Note: the PDK is modified. The flow below ran on ASAP7 with modified .lib files, in which the cells' delays, pin capacitances and power were randomly rescaled. The results are therefore not those of the original ASAP7. The other PDK files (.lef, .gds, wire RC) are unchanged.

<file path="src/rtl/elink_tx_arbiter.sv">
// N-channel elink transmit arbiter: per-channel FIFOs merged onto one
// registered output by fixed-priority or round-robin selection.
module elink_tx_arbiter #(
    parameter int NCH   = 3,
    parameter int PW    = 104,
    parameter int DEPTH = 4,
    parameter int MODE  = 0,
    localparam int CW   = (NCH > 2) ? $clog2(NCH) : 1
) (
    input  logic              clkin,
    input  logic              resetb,
    input  logic [NCH-1:0]    ch_access,
    input  logic [NCH*PW-1:0] ch_packet,
    output logic [NCH-1:0]    ch_wait,
    output logic              out_access,
    output logic [PW-1:0]     out_packet,
    input  logic              out_wait,
    output logic [CW-1:0]     out_grant,
    output logic [NCH-1:0]    ovf_flag,
    input  logic              ovf_clear
);

    localparam int AW = $clog2(DEPTH);

    logic [PW-1:0]  mem    [NCH][DEPTH];
    logic [AW-1:0]  wr_ptr [NCH];
    logic [AW-1:0]  rd_ptr [NCH];
    logic [AW:0]    count  [NCH];

    logic [NCH-1:0] full;
    logic [NCH-1:0] empty_n;
    logic [NCH-1:0] push;
    logic [NCH-1:0] pop;
    logic [NCH-1:0] ovf_set;
    logic [CW-1:0]  rr_ptr;
    logic [CW-1:0]  start;
    logic [CW-1:0]  gnt;
    logic [CW:0]    idx;
    logic [CW:0]    nxt;
    logic           any;
    logic           load;

    always_comb begin
        for (int i = 0; i < NCH; i++) begin
            full[i]    = (count[i] == (AW+1)'(DEPTH));
            empty_n[i] = (count[i] != '0);
        end
    end

    assign ch_wait = full;
    assign push    = ch_access & ~full;
    assign ovf_set = ch_access & full;
    assign load    = !out_access || !out_wait;

    // Search non-empty channels from start, wrapping modulo NCH
    always_comb begin
        start = (MODE == 1) ? rr_ptr : '0;
        gnt   = '0;
        any   = 1'b0;
        idx   = '0;
        for (int k = 0; k < NCH; k++) begin
            idx = {1'b0, start} + (CW+1)'(k);
            if (idx >= (CW+1)'(NCH))
                idx = idx - (CW+1)'(NCH);
            if (!any && empty_n[idx[CW-1:0]]) begin
                any = 1'b1;
                gnt = idx[CW-1:0];
            end
        end
    end

    always_comb begin
        pop = '0;
        if (load && any)
            pop = NCH'(1) << gnt;
        nxt = {1'b0, gnt} + (CW+1)'(1);
        if (nxt == (CW+1)'(NCH))
            nxt = '0;
    end

    always_ff @(posedge clkin) begin
        for (int i = 0; i < NCH; i++)
            if (push[i])
                mem[i][wr_ptr[i]] <= ch_packet[i*PW +: PW];
    end

    always_ff @(posedge clkin or negedge resetb) begin
        if (!resetb) begin
            for (int i = 0; i < NCH; i++) begin
                wr_ptr[i] <= '0;
                rd_ptr[i] <= '0;
                count[i]  <= '0;
            end
        end else begin
            for (int i = 0; i < NCH; i++) begin
                if (push[i])
                    wr_ptr[i] <= wr_ptr[i] + AW'(1);
                if (pop[i])
                    rd_ptr[i] <= rd_ptr[i] + AW'(1);
                case ({push[i], pop[i]})
                    2'b10:   count[i] <= count[i] + (AW+1)'(1);
                    2'b01:   count[i] <= count[i] - (AW+1)'(1);
                    default: count[i] <= count[i];
                endcase
            end
        end
    end

    always_ff @(posedge clkin or negedge resetb) begin
        if (!resetb) begin
            out_access <= 1'b0;
            out_packet <= '0;
            out_grant  <= '0;
            rr_ptr     <= '0;
        end else if (load) begin
            if (any) begin
                out_access <= 1'b1;
                out_packet <= mem[gnt][rd_ptr[gnt]];
                out_grant  <= gnt;
                rr_ptr     <= nxt[CW-1:0];
            end else begin
                out_access <= 1'b0;
            end
        end
    end

    // A coincident overflow outranks the clear
    always_ff @(posedge clkin or negedge resetb) begin
        if (!resetb)
            ovf_flag <= '0;
        else
            ovf_flag <= (ovf_clear ? '0 : ovf_flag) | ovf_set;
    end

endmodule

</file>
<file path="config.mk">
export PLATFORM = asap7
export DESIGN_NAME = elink_tx_arbiter
export DESIGN_NICKNAME = d
export VERILOG_FILES = /design/src/rtl/elink_tx_arbiter.sv
export SDC_FILE = /design/constraint.sdc
export NUM_CORES = 2
export LEC_CHECK = 0
export BUFFER_PORTS_ARGS = -buffer_cell BUFx2_ASAP7_75t_R
export CAP_MARGIN = 15
export CELL_PAD_IN_SITES_DETAIL_PLACEMENT = 0
export CELL_PAD_IN_SITES_GLOBAL_PLACEMENT = 1
export CORE_ASPECT_RATIO = 1.25
export CORE_UTILIZATION = 45
export CORNER = TC
export DETAILED_ROUTE_END_ITERATION = 16
export PLACE_DENSITY = 0.88
export SLEW_MARGIN = 20
export SYNTH_ARGS = -nofsm -noshare
export SYNTH_HDL_FRONTEND = slang
export SYNTH_SLANG_ARGS = --single-unit
export TC_NLDM_LIB_FILES = /design/modified/asap7sc7p5t_AO_RVT_TT_nldm_211120.lib /design/modified/asap7sc7p5t_INVBUF_RVT_TT_nldm_220122.lib /design/modified/asap7sc7p5t_OA_RVT_TT_nldm_211120.lib /design/modified/asap7sc7p5t_SIMPLE_RVT_TT_nldm_211120.lib /design/modified/asap7sc7p5t_SEQ_RVT_TT_nldm_220123.lib
</file>
<file path="constraint.sdc">
# times in ps, capacitances in fF
create_clock -name clkin -period 176 [get_ports clkin]
set_input_delay 35.2 -clock clkin [delete_from_list [all_inputs] [get_ports clkin]]
set_output_delay 35.2 -clock clkin [all_outputs]
set_load 1 [all_outputs]
</file>
<file path="asap7_excerpts/config.mk">
# Some lines of asap7/config.mk
# The design's config.mk overrides what is set with ?=.
export DONT_USE_CELLS          = *x1p*_ASAP7* *xp*_ASAP7*
export DONT_USE_CELLS          += SDF* ICG*
export PLACE_DENSITY ?= 0.60
export MIN_ROUTING_LAYER       ?= M2
export MIN_CLK_ROUTING_LAYER   ?= M4
export MAX_ROUTING_LAYER       ?= M7
</file>
<file path="asap7_excerpts/tech.lef">
# Some lines of asap7/lef/asap7_tech_1x_201209.lef
LAYER M2
  TYPE ROUTING ;
  DIRECTION HORIZONTAL ;
  WIDTH 0.018 ;
  PITCH 0.045 0.036 ;
END M2
LAYER M3
  TYPE ROUTING ;
  DIRECTION VERTICAL ;
  PITCH 0.036 ;
  WIDTH 0.018 ;
END M3
LAYER M4
  TYPE ROUTING ;
  DIRECTION HORIZONTAL ;
  PITCH 0.048 ;
  WIDTH 0.024 ;
END M4
LAYER M5
  TYPE ROUTING ;
  DIRECTION VERTICAL ;
  PITCH 0.048 ;
  WIDTH 0.024 ;
END M5
LAYER M6
  TYPE ROUTING ;
  DIRECTION HORIZONTAL ;
  PITCH 0.064 ;
  WIDTH 0.032 ;
END M6
LAYER M7
  TYPE ROUTING ;
  DIRECTION VERTICAL ;
  PITCH 0.064 ;
  WIDTH 0.032 ;
  TYPE ROUTING ;
  DIRECTION VERTICAL ;
END M7
# Some lines of asap7/lef/asap7sc7p5t_28_R_1x_220121a.lef
SITE asap7sc7p5t
  CLASS CORE ;
  SIZE 0.054 BY 0.270 ;
END asap7sc7p5t
</file>
<file path="asap7_excerpts/setRC.tcl">
# Some lines of asap7/setRC.tcl
# kohm/um and fF/um, for estimates until the routed wires are extracted.
set_layer_rc -layer M2 -resistance 4.62311E-02 -capacitance 1.84542E-01
set_layer_rc -layer M3 -resistance 3.63251E-02 -capacitance 1.53955E-01
set_layer_rc -layer M4 -resistance 2.03083E-02 -capacitance 1.89434E-01
set_layer_rc -layer M5 -resistance 1.93005E-02 -capacitance 1.71593E-01
set_layer_rc -layer M6 -resistance 1.18619E-02 -capacitance 1.76146E-01
set_layer_rc -layer M7 -resistance 1.25311E-02 -capacitance 1.47030E-01
set_wire_rc -signal -resistance 3.23151E-02 -capacitance 1.73323E-01
set_wire_rc -clock -resistance 5.13971E-02 -capacitance 1.44549E-01
</file>
<file path="asap7_excerpts/modified/cells.lib">
/* modified .lib (not the original values) */
/* An excerpt, not the whole library; the values are the modified ones that the flow read. It holds,
   for a selection of cell families, the type with the most total area after synthesis. Some cells
   of the worst setup path after layout are included. Delay tables are given for some arcs of that
   path, cut to the rows and columns near its slews and loads. Where several tables fit an arc's
   edges, the slowest sets its delay; tables that set no delay on this path are left out. Further
   tables are examples, with their first few index points only. All files have the units and
   conditions of the first. Other cells, attributes and tables are omitted. */
/* /design/modified/asap7sc7p5t_AO_RVT_TT_nldm_211120.lib (modified) */
library (asap7sc7p5t_AO_RVT_TT_nldm_211120) {
  delay_model : table_lookup;
  capacitive_load_unit (1,ff);
  leakage_power_unit : "1pW";
  time_unit : "1ps";
  voltage_unit : "1V";
  input_threshold_pct_fall : 50;
  input_threshold_pct_rise : 50;
  nom_voltage : 0.7;
  output_threshold_pct_fall : 50;
  output_threshold_pct_rise : 50;
  slew_lower_threshold_pct_fall : 10;
  slew_lower_threshold_pct_rise : 10;
  slew_upper_threshold_pct_fall : 90;
  slew_upper_threshold_pct_rise : 90;
  lu_table_template (delay_template_7x7_x1) {
    variable_1 : input_net_transition;
    variable_2 : total_output_net_capacitance;
  }
  power_lut_template (power_template_7x7_x1) {
    variable_1 : input_transition_time;
    variable_2 : total_output_net_capacitance;
  }
  cell (AO21x1_ASAP7_75t_R) {
    area : 0.08748;
    leakage_power () {
      value : 203.839;
    }
    pin (Y) {
      direction : output;
      function : "(A1 * A2) + (B)";
      internal_power () {
        related_pin : "B";
        when : "(!A1 * !A2)";
        rise_power (power_template_7x7_x1) {
          index_1 ("5, 10");
          index_2 ("0.72, 1.44");
          values ( \
            "0.0788362, 0.0819983", \
            "0.0755914, 0.0785749" \
          );
        }
      }
    }
    pin (A1) {
      direction : input;
      capacitance : 0.483742;
    }
    pin (A2) {
      direction : input;
      capacitance : 0.495917;
    }
    pin (B) {
      direction : input;
      capacitance : 0.496541;
    }
  }
  cell (AO221x1_ASAP7_75t_R) {
    area : 0.1458;
    pin (Y) {
      direction : output;
      function : "(A1 * A2) + (B1 * B2) + (C)";
      timing () {
        related_pin : "C";
        timing_sense : positive_unate;
        timing_type : combinational;
        when : "(A1 * !A2 * B1 * !B2)";
        cell_fall (delay_template_7x7_x1) {
          index_1 ("5, 10");
          index_2 ("0.72, 1.44, 2.88");
          values ( \
            "17.6014, 19.7512, 23.3143", \
            "18.3446, 20.5039, 24.0764" \
          );
        }
      }
    }
    pin (A1) {
      direction : input;
      capacitance : 0.410562;
    }
    pin (A2) {
      direction : input;
      capacitance : 0.380717;
    }
    pin (B1) {
      direction : input;
      capacitance : 0.450517;
    }
    pin (B2) {
      direction : input;
      capacitance : 0.42191;
    }
    pin (C) {
      direction : input;
      capacitance : 0.419042;
    }
  }
}
/* /design/modified/asap7sc7p5t_INVBUF_RVT_TT_nldm_220122.lib (modified) */
library (asap7sc7p5t_INVBUF_RVT_TT_nldm_211120) {
  lu_table_template (delay_template_7x7_x1) {
    variable_1 : input_net_transition;
    variable_2 : total_output_net_capacitance;
  }
  cell (BUFx2_ASAP7_75t_R) {
    area : 0.0729;
    leakage_power () {
      value : 212.825;
    }
    pin (Y) {
      direction : output;
      function : "A";
    }
    pin (A) {
      direction : input;
      capacitance : 0.65182;
    }
  }
  cell (BUFx6f_ASAP7_75t_R) {
    area : 0.1458;
    pin (Y) {
      direction : output;
      function : "A";
      timing () {
        related_pin : "A";
        timing_sense : positive_unate;
        timing_type : combinational;
        cell_fall (delay_template_7x7_x1) {
          index_1 ("5, 10, 20");
          index_2 ("23.04, 46.08, 92.16");
          values ( \
            "17.1452, 24.842, 40.0233", \
            "18.2551, 25.9497, 41.1411", \
            "20.3713, 28.0547, 43.2168" \
          );
        }
      }
    }
    pin (A) {
      direction : input;
      capacitance : 1.4675;
    }
  }
  cell (INVx1_ASAP7_75t_R) {
    area : 0.04374;
    leakage_power () {
      value : 77.7614;
    }
    pin (Y) {
      direction : output;
      function : "!A";
      timing () {
        related_pin : "A";
        timing_sense : negative_unate;
        timing_type : combinational;
        cell_rise (delay_template_7x7_x1) {
          index_1 ("5, 10, 20");
          index_2 ("0.72, 1.44");
          values ( \
            "3.45357, 4.92063", \
            "4.34968, 5.80795", \
            "5.7966, 7.6343" \
          );
        }
      }
    }
    pin (A) {
      direction : input;
      capacitance : 0.526939;
    }
  }
}
/* /design/modified/asap7sc7p5t_OA_RVT_TT_nldm_211120.lib (modified) */
library (asap7sc7p5t_OA_RVT_TT_nldm_211120) {
  lu_table_template (delay_template_7x7_x1) {
    variable_1 : input_net_transition;
    variable_2 : total_output_net_capacitance;
  }
  cell (OA21x2_ASAP7_75t_R) {
    area : 0.10206;
    pin (Y) {
      direction : output;
      function : "(A1 * B) + (A2 * B)";
      timing () {
        related_pin : "B";
        timing_sense : positive_unate;
        timing_type : combinational;
        when : "(A1 * !A2)";
        cell_fall (delay_template_7x7_x1) {
          index_1 ("5, 10");
          index_2 ("1.44, 2.88");
          values ( \
            "9.80716, 11.54", \
            "10.8519, 12.5831" \
          );
        }
      }
    }
    pin (A1) {
      direction : input;
      capacitance : 0.64898;
    }
    pin (A2) {
      direction : input;
      capacitance : 0.684322;
    }
    pin (B) {
      direction : input;
      capacitance : 0.670005;
    }
  }
  cell (OAI22x1_ASAP7_75t_R) {
    area : 0.1458;
    leakage_power () {
      value : 265.675;
    }
    pin (Y) {
      direction : output;
      function : "(!A1 * !A2) + (!B1 * !B2)";
    }
    pin (A1) {
      direction : input;
      capacitance : 1.25222;
    }
    pin (A2) {
      direction : input;
      capacitance : 1.41359;
    }
    pin (B1) {
      direction : input;
      capacitance : 1.14514;
    }
    pin (B2) {
      direction : input;
      capacitance : 1.31249;
    }
  }
}
/* /design/modified/asap7sc7p5t_SIMPLE_RVT_TT_nldm_211120.lib (modified) */
library (asap7sc7p5t_SIMPLE_RVT_TT_nldm_211120) {
  lu_table_template (delay_template_7x7_x1) {
    variable_1 : input_net_transition;
    variable_2 : total_output_net_capacitance;
  }
  power_lut_template (power_template_7x7_x1) {
    variable_1 : input_transition_time;
    variable_2 : total_output_net_capacitance;
  }
  cell (AND3x1_ASAP7_75t_R) {
    area : 0.08748;
    leakage_power () {
      value : 248.877;
    }
    pin (Y) {
      direction : output;
      function : "(A * B * C)";
    }
    pin (A) {
      direction : input;
      capacitance : 0.501292;
    }
    pin (B) {
      direction : input;
      capacitance : 0.470063;
    }
    pin (C) {
      direction : input;
      capacitance : 0.469446;
    }
  }
  cell (AND3x4_ASAP7_75t_R) {
    area : 0.20412;
    pin (Y) {
      direction : output;
      function : "(A * B * C)";
      timing () {
        related_pin : "C";
        timing_sense : positive_unate;
        timing_type : combinational;
        cell_fall (delay_template_7x7_x1) {
          index_1 ("10, 20, 40, 80");
          index_2 ("2.88, 5.76");
          values ( \
            "14.8728, 16.6652", \
            "16.674, 18.4731", \
            "20.5367, 22.3218", \
            "26.9535, 28.8618" \
          );
        }
      }
    }
    pin (A) {
      direction : input;
      capacitance : 0.845674;
    }
    pin (B) {
      direction : input;
      capacitance : 0.809917;
    }
    pin (C) {
      direction : input;
      capacitance : 0.837072;
    }
  }
  cell (NAND2x1_ASAP7_75t_R) {
    area : 0.08748;
    leakage_power () {
      value : 216.228;
    }
    pin (Y) {
      direction : output;
      function : "(!A) + (!B)";
      timing () {
        related_pin : "A";
        timing_sense : negative_unate;
        timing_type : combinational;
        cell_rise (delay_template_7x7_x1) {
          index_1 ("5, 10");
          index_2 ("0.72, 1.44");
          values ( \
            "7.67905, 9.87256", \
            "8.94845, 11.214" \
          );
        }
      }
    }
    pin (A) {
      direction : input;
      capacitance : 0.871361;
    }
    pin (B) {
      direction : input;
      capacitance : 0.871491;
    }
  }
  cell (NOR2x1_ASAP7_75t_R) {
    area : 0.08748;
    leakage_power () {
      value : 140.327;
    }
    pin (Y) {
      direction : output;
      function : "(!A * !B)";
      timing () {
        related_pin : "A";
        timing_sense : negative_unate;
        timing_type : combinational;
        cell_rise (delay_template_7x7_x1) {
          index_1 ("5, 10, 20");
          index_2 ("0.72, 1.44, 2.88");
          values ( \
            "8.83134, 11.501, 16.7604", \
            "10.2621, 12.9529, 18.2395", \
            "12.5337, 15.5278, 20.8429" \
          );
        }
      }
      internal_power () {
        related_pin : "B";
        rise_power (power_template_7x7_x1) {
          index_1 ("5, 10");
          index_2 ("0.72, 1.44, 2.88");
          values ( \
            "0.241766, 0.246504, 0.249909", \
            "0.234101, 0.241392, 0.243414" \
          );
        }
      }
    }
    pin (A) {
      direction : input;
      capacitance : 0.871183;
    }
    pin (B) {
      direction : input;
      capacitance : 0.884947;
    }
  }
  cell (OR3x1_ASAP7_75t_R) {
    area : 0.08748;
    leakage_power () {
      value : 146.204;
    }
    pin (Y) {
      direction : output;
      function : "(A) + (B) + (C)";
      timing () {
        related_pin : "A";
        timing_sense : positive_unate;
        timing_type : combinational;
        cell_rise (delay_template_7x7_x1) {
          index_1 ("5, 10, 20");
          index_2 ("0.72, 1.44");
          values ( \
            "9.18024, 11.2918", \
            "10.3365, 12.4441", \
            "12.3202, 14.4329" \
          );
        }
      }
    }
    pin (A) {
      direction : input;
      capacitance : 0.579679;
    }
    pin (B) {
      direction : input;
      capacitance : 0.542001;
    }
    pin (C) {
      direction : input;
      capacitance : 0.542281;
    }
  }
  cell (TIEHIx1_ASAP7_75t_R) {
    area : 0.04374;
    leakage_power () {
      value : 1.94657;
    }
    pin (H) {
      direction : output;
      function : "1";
    }
  }
  cell (XNOR2x2_ASAP7_75t_R) {
    area : 0.16038;
    leakage_power () {
      value : 607.9;
    }
    pin (Y) {
      direction : output;
      function : "(A * B) + (!A * !B)";
      timing () {
        related_pin : "A";
        timing_sense : positive_unate;
        timing_type : combinational;
        when : "B";
        cell_rise (delay_template_7x7_x1) {
          index_1 ("5, 10, 20");
          index_2 ("1.44, 2.88");
          values ( \
            "11.6189, 13.5798", \
            "12.2315, 14.1922", \
            "13.4244, 15.3785" \
          );
        }
      }
    }
    pin (A) {
      direction : input;
      capacitance : 0.962928;
    }
    pin (B) {
      direction : input;
      capacitance : 0.930945;
    }
  }
}
/* /design/modified/asap7sc7p5t_SEQ_RVT_TT_nldm_220123.lib (modified) */
library (asap7sc7p5t_SEQ_RVT_TT_nldm_220123) {
  lu_table_template (delay_template_7x7) {
    variable_1 : input_net_transition;
    variable_2 : total_output_net_capacitance;
  }
  power_lut_template (passive_power_template_7x1) {
    variable_1 : input_transition_time;
  }
  cell (DFFASRHQNx1_ASAP7_75t_R) {
    area : 0.37908;
    pin (QN) {
      direction : output;
      function : "IQN";
      timing () {
        related_pin : "CLK";
        timing_sense : non_unate;
        timing_type : rising_edge;
        cell_fall (delay_template_7x7) {
          index_1 ("10, 20");
          index_2 ("2.88, 5.76");
          values ( \
            "40.6778, 48.601", \
            "42.6607, 50.5852" \
          );
        }
      }
    }
    pin (CLK) {
      direction : input;
      capacitance : 0.388835;
    }
    pin (D) {
      direction : input;
      capacitance : 0.47181;
    }
    pin (RESETN) {
      direction : input;
      capacitance : 0.621424;
    }
    pin (SETN) {
      direction : input;
      capacitance : 0.906738;
    }
    ff (IQN,IQNN) {
      clear : "!SETN";
      clocked_on : "CLK";
      next_state : "!D";
      preset : "!RESETN";
    }
  }
  cell (DFFHQNx1_ASAP7_75t_R) {
    area : 0.2916;
    leakage_power () {
      value : 356.092;
    }
    pin (QN) {
      direction : output;
      function : "IQN";
    }
    pin (CLK) {
      direction : input;
      capacitance : 0.398778;
      internal_power () {
        when : "(!D * !QN)";
        fall_power (passive_power_template_7x1) {
          index_1 ("5, 10");
          values ( \
            "0.608267, 0.604629" \
          );
        }
      }
    }
    pin (D) {
      direction : input;
      capacitance : 0.46941;
    }
    ff (IQN,IQNN) {
      clocked_on : "CLK";
      next_state : "!D";
    }
  }
}
</file>
The following results are with the modified .lib, not the original.
Use of the excerpt's cells after synthesis
{"lib_cell": "DFFHQNx1", "n": 1248, "total_area_um2": 363.917}
{"lib_cell": "AO21x1", "n": 1360, "total_area_um2": 118.973}
{"lib_cell": "NOR2x1", "n": 1264, "total_area_um2": 110.575}
{"lib_cell": "AO221x1", "n": 417, "total_area_um2": 60.799}
{"lib_cell": "DFFASRHQNx1", "n": 131, "total_area_um2": 49.659}
{"lib_cell": "OAI22x1", "n": 303, "total_area_um2": 44.177}
{"lib_cell": "BUFx2", "n": 526, "total_area_um2": 38.345}
{"lib_cell": "AND3x1", "n": 227, "total_area_um2": 19.858}
{"lib_cell": "OA21x2", "n": 194, "total_area_um2": 19.800}
{"lib_cell": "INVx1", "n": 335, "total_area_um2": 14.653}
{"lib_cell": "XNOR2x2", "n": 19, "total_area_um2": 3.047}
{"lib_cell": "BUFx6f", "n": 11, "total_area_um2": 1.604}
{"lib_cell": "NAND2x1", "n": 7, "total_area_um2": 0.612}
{"lib_cell": "OR3x1", "n": 5, "total_area_um2": 0.437}
{"lib_cell": "TIEHIx1", "n": 1, "total_area_um2": 0.044}
{"lib_cell": "other types (18)", "n": 211, "total_area_um2": 23.853}
{"lib_cell": "total", "n": 6259, "total_area_um2": 870.353}

Slew, load and delay along the final worst setup path
Extracted parasitics: loads include the wires, and delays are computed at the effective capacitance, not at the whole load.
{"block": "layout_path_start", "kind": "register to register", "launch_clock_arrival_ps": 63.0}
{"lib_cell": "DFFASRHQNx1", "pins": "CLK to QN", "edges": "rise to fall", "input_wire_delay_ps": 0.0, "input_transition_ps": 13.3, "fanout": 3, "load_fF": 4.28, "cell_delay_ps": 45.0, "out_arrival_ps": 107.9}
{"lib_cell": "AND3x4", "pins": "C to Y", "edges": "fall to fall", "input_wire_delay_ps": 0.4, "input_transition_ps": 29.3, "fanout": 5, "load_fF": 5.45, "cell_delay_ps": 19.8, "out_arrival_ps": 128.1}
{"lib_cell": "BUFx3", "pins": "A to Y", "edges": "fall to fall", "input_wire_delay_ps": 0.4, "input_transition_ps": 8.8, "fanout": 7, "load_fF": 9.20, "cell_delay_ps": 15.9, "out_arrival_ps": 144.4}
{"lib_cell": "BUFx6f", "pins": "A to Y", "edges": "fall to fall", "input_wire_delay_ps": 0.5, "input_transition_ps": 16.7, "fanout": 74, "load_fF": 51.68, "cell_delay_ps": 15.2, "out_arrival_ps": 160.1}
{"lib_cell": "AND3x1", "pins": "A to Y", "edges": "fall to fall", "input_wire_delay_ps": 47.4, "input_transition_ps": 148.4, "fanout": 1, "load_fF": 0.59, "cell_delay_ps": 18.4, "out_arrival_ps": 225.8}
{"lib_cell": "AO221x1", "pins": "C to Y", "edges": "fall to fall", "input_wire_delay_ps": 0.1, "input_transition_ps": 5.7, "fanout": 1, "load_fF": 0.91, "cell_delay_ps": 18.3, "out_arrival_ps": 244.2}
{"lib_cell": "OA21x2", "pins": "B to Y", "edges": "fall to fall", "input_wire_delay_ps": 0.1, "input_transition_ps": 8.3, "fanout": 1, "load_fF": 1.36, "cell_delay_ps": 10.4, "out_arrival_ps": 254.6}
{"lib_cell": "OAI22x1", "pins": "B1 to Y", "edges": "fall to rise", "input_wire_delay_ps": 0.1, "input_transition_ps": 6.4, "fanout": 1, "load_fF": 0.61, "cell_delay_ps": 7.0, "out_arrival_ps": 261.7}
{"lib_cell": "AO21x1", "pins": "A2 to Y", "edges": "rise to rise", "input_wire_delay_ps": 0.0, "input_transition_ps": 10.3, "fanout": 1, "load_fF": 0.52, "cell_delay_ps": 10.5, "out_arrival_ps": 272.3}
{"block": "layout_capture", "t_arrival_ps": 272.3, "t_required_ps": 222.6, "setup_slack_ps": -49.7}

The following results are with the modified .lib, not the original.
==> impl_metrics.json <==
{
  "outcome": "finished, violations left",
  "violations": "setup timing",
  "max_freq_mhz": 4430,
  "path_class": "flip-flop to flip-flop",
  "overflow": 0,
  "antenna_cells": 0,
  "cap_violations": 0,
  "finalSetupTns_ps": -22135,
  "rsz0062_at_grt": "yes",
  "total_power_mw": 52.2,
  "io_buffers": 431,
  "async_flop_share_pct": 9.50,
  "num_vias": 68200,
  "die_height_um": 51.2,
  "yosysMostFrequentCell": "AO21x1",
  "wl_um": 25500,
  "nets": 8166,
  "wl_per_cell_um": 3.05,
  "track_usage_pct": 13.2,
  "yosys-top-cells-area": "DFFHQNx1 42%, AO21x1 14%, NOR2x1 13%",
  "grt_max_degree": 105,
  "grt_pass1_wl_um": 35300,
  "start_util_pct": 45.4,
  "drt_iter0_markers": 2043,
  "avgSynthCellArea_sq_um": 0.139,
  "relSlewSlack_pct": 49.8,
  "setup_violations": 1223,
  "drc_errors": 0,
  "syn-cell-area_sq_um": 870,
  "path_clk_slew_ps": 13,
  "dr.pass1.iters": 5,
  "cp-end-kind": "flip-flop",
  "cts_buffers": 56,
  "synth_seq_cells": 1379,
  "rows": 181,
  "cts.htree.levels": 2,
  "synth_cells": 6259,
  "viasPerCell": 8.17,
  "area_delta_synth_final_pct": 23.0,
  "root_buffer": "BUFx16f",
  "place_congestion": 0.578,
  "p_per_area_nw_per_um2": 48800,
  "irDropWorstVdd_mv": 18.5,
  "pre_cts_ws_ps": -35.1,
  "hold_violations": 0,
  "yosysWarnings": 2,
  "worst_pin_slew_ps": 161,
  "clock_path_buffers": 3,
  "grt_pass1_vias": 60000,
  "finClkSkew_ps": 13.2,
  "n_fill_cell": 8601,
  "final_util_pct": 55.8,
  "holdPathStages": 4,
  "die_area_sq_um": 2120,
  "clkSinkCount": 1379,
  "place_hpwl_um": 16600,
  "core_sq_um": 1920,
  "clock_latency_ps": 64,
  "ys_seq_area_share_pct": 47.5,
  "synth_largest_area_cell": "DFFHQNx1",
  "fin_ws_ps": -49.7,
  "num_io_pins": 432,
  "arrival_ps": 272,
  "cts_tree": "built",
  "cp-start-kind": "flip-flop",
  "fin_crit_ps": 226,
  "final_max_slew_viol_count": 0,
  "die_w_um": 41.3,
  "synth.top_cells.by_count": "1,360 x AO21x1, 1,264 x NOR2x1, 1,248 x DFFHQNx1",
  "synthFlopType": "DFFHQNx1",
  "reg2reg_depth": 8,
  "period_share_pct": 128,
  "drive_gt1_share_pct": 31.2,
  "ys_types": 33,
  "crit_required_ps": 223,
  "antenna_left": 0,
  "cp_max_fo": 74,
  "leakagePower_nw": 1470,
  "min_path_type": "primary input to flip-flop",
  "synth_top_cell_area_share_pct": 41.8
}
[logic make-up after synthesis]
family	after synthesis	synth area share, %
compound gates	2405	29.8
flops	1379	47.5
buf+inv	921	6.81
simple gates	1530	15.5
xor+xnor	23	0.424
other cells	1	0.00503
[cell type report]
class                           instances  area [sq um]  share of cell area (%)
Clock buffer                           67          25.6                    2.39
Multi-Input combinational cell       3958           405                    37.9
Timing Repair Buffer                 1986           187                    17.5
Clock inverter                         38          5.26                   0.492
Inverter                              335          14.7                    1.37
Sequential cell                      1379           414                    38.6
Tap cell                              453          13.2                    1.23
Tie cell                              131          5.73                   0.535
[layout by cell type (no fill, tap or decap), types with 4 or more instances in the layout]
cell type,Yosys,layout
BUFx2,526,1360
AO21x1,1360,1358
DFFHQNx1,1248,1248
NOR2x1,1264,1165
AO221x1,417,417
INVx1,335,343
OAI22x1,303,303
BUFx3,46,253
BUFx6f,11,230
AND3x1,227,215
OA21x2,194,194
DFFASRHQNx1,131,131
TIEHIx1,1,131
AO32x1,104,104
NOR2x2,2,101
BUFx12f,2,91
BUFx24,0,54
BUFx4f,1,28
XNOR2x2,19,19
OA211x2,18,18
BUFx4,0,13
BUFx16f,0,12
AND3x4,0,11
AND2x2,13,10
INVx3,0,7
INVx4,0,7
BUFx10,0,6
NAND2x2,3,5
NAND2x1,7,5
OR3x1,5,5
BUFx5,0,5
INVx5,0,5
XOR2x2,4,4
[report_power, final]
part           internal [mW]  switching (mW)  total, mW
registers               19.2            3.40       22.6
clock network           2.12            2.99       5.11
logic                   11.7            12.8       24.5
[worst paths after layout]
path	startpoint	endpoint	slack, ps
hold / removal	ch_packet[74]	mem[0][178]	9
setup reg to reg	count[8]	out_packet[30]	-50
max in group asynchronous	resetb	out_packet[47]	118
hold reg to reg	out_grant[0]	out_grant[0]	38
setup / recovery	count[8]	out_packet[30]	-50
min in group asynchronous	resetb	out_packet[85]	20
[sequential cells by signal (all words and copies together), names as in the netlist]
name        count
out_packet    104
out_access      1
wr_ptr          6
ovf_flag        3
rd_ptr          6
mem          1248
out_grant       2
count           9
[worst max-delay path, stage by stage, from the launching register on]
cell and delay (ps):
DFFASRHQNx1 45, AND3x4 20, BUFx3 16, BUFx6f 15, AND3x1 18, AO221x1 18
OA21x2 10, OAI22x1 7, AO21x1 10
[per-stage QoR]
stage                     cells  hold slack, ps  instance area [sq um]
after global routing       8347            4.08                   1070
after detailed placement   7142            38.2                    931
after global placement     7142            38.1                    931
after floorplan            6389            22.7                    880
after CTS                  8213          0.0375                   1040
final                      8347            8.72                   1070
[metal layers]
layer | GRT usage [%] | routed length, um | vias up
M1 | - | - | 25000
M2 | 29.1 | 8170 | 37300
M3 | 29.9 | 13500 | 5281
M4 | 2.44 | 3050 | 591
M5 | 2.46 | 747 | 6
M6 | 0 | 5 | 2
M7 | 0 | 3 | -
[what timing repair did]
action / in CTS / in global routing
gates cloned: 9 / 45
setup endpoints to repair: 1010 / 1331
pin swaps: 21 / 54
setup buffers: 24 / 95
hold buffers: 933 / 0
endpoints found under the hold margin: 1283 / 0
resized for setup: 102 / 323
Power figures use the tool's default switching activity.
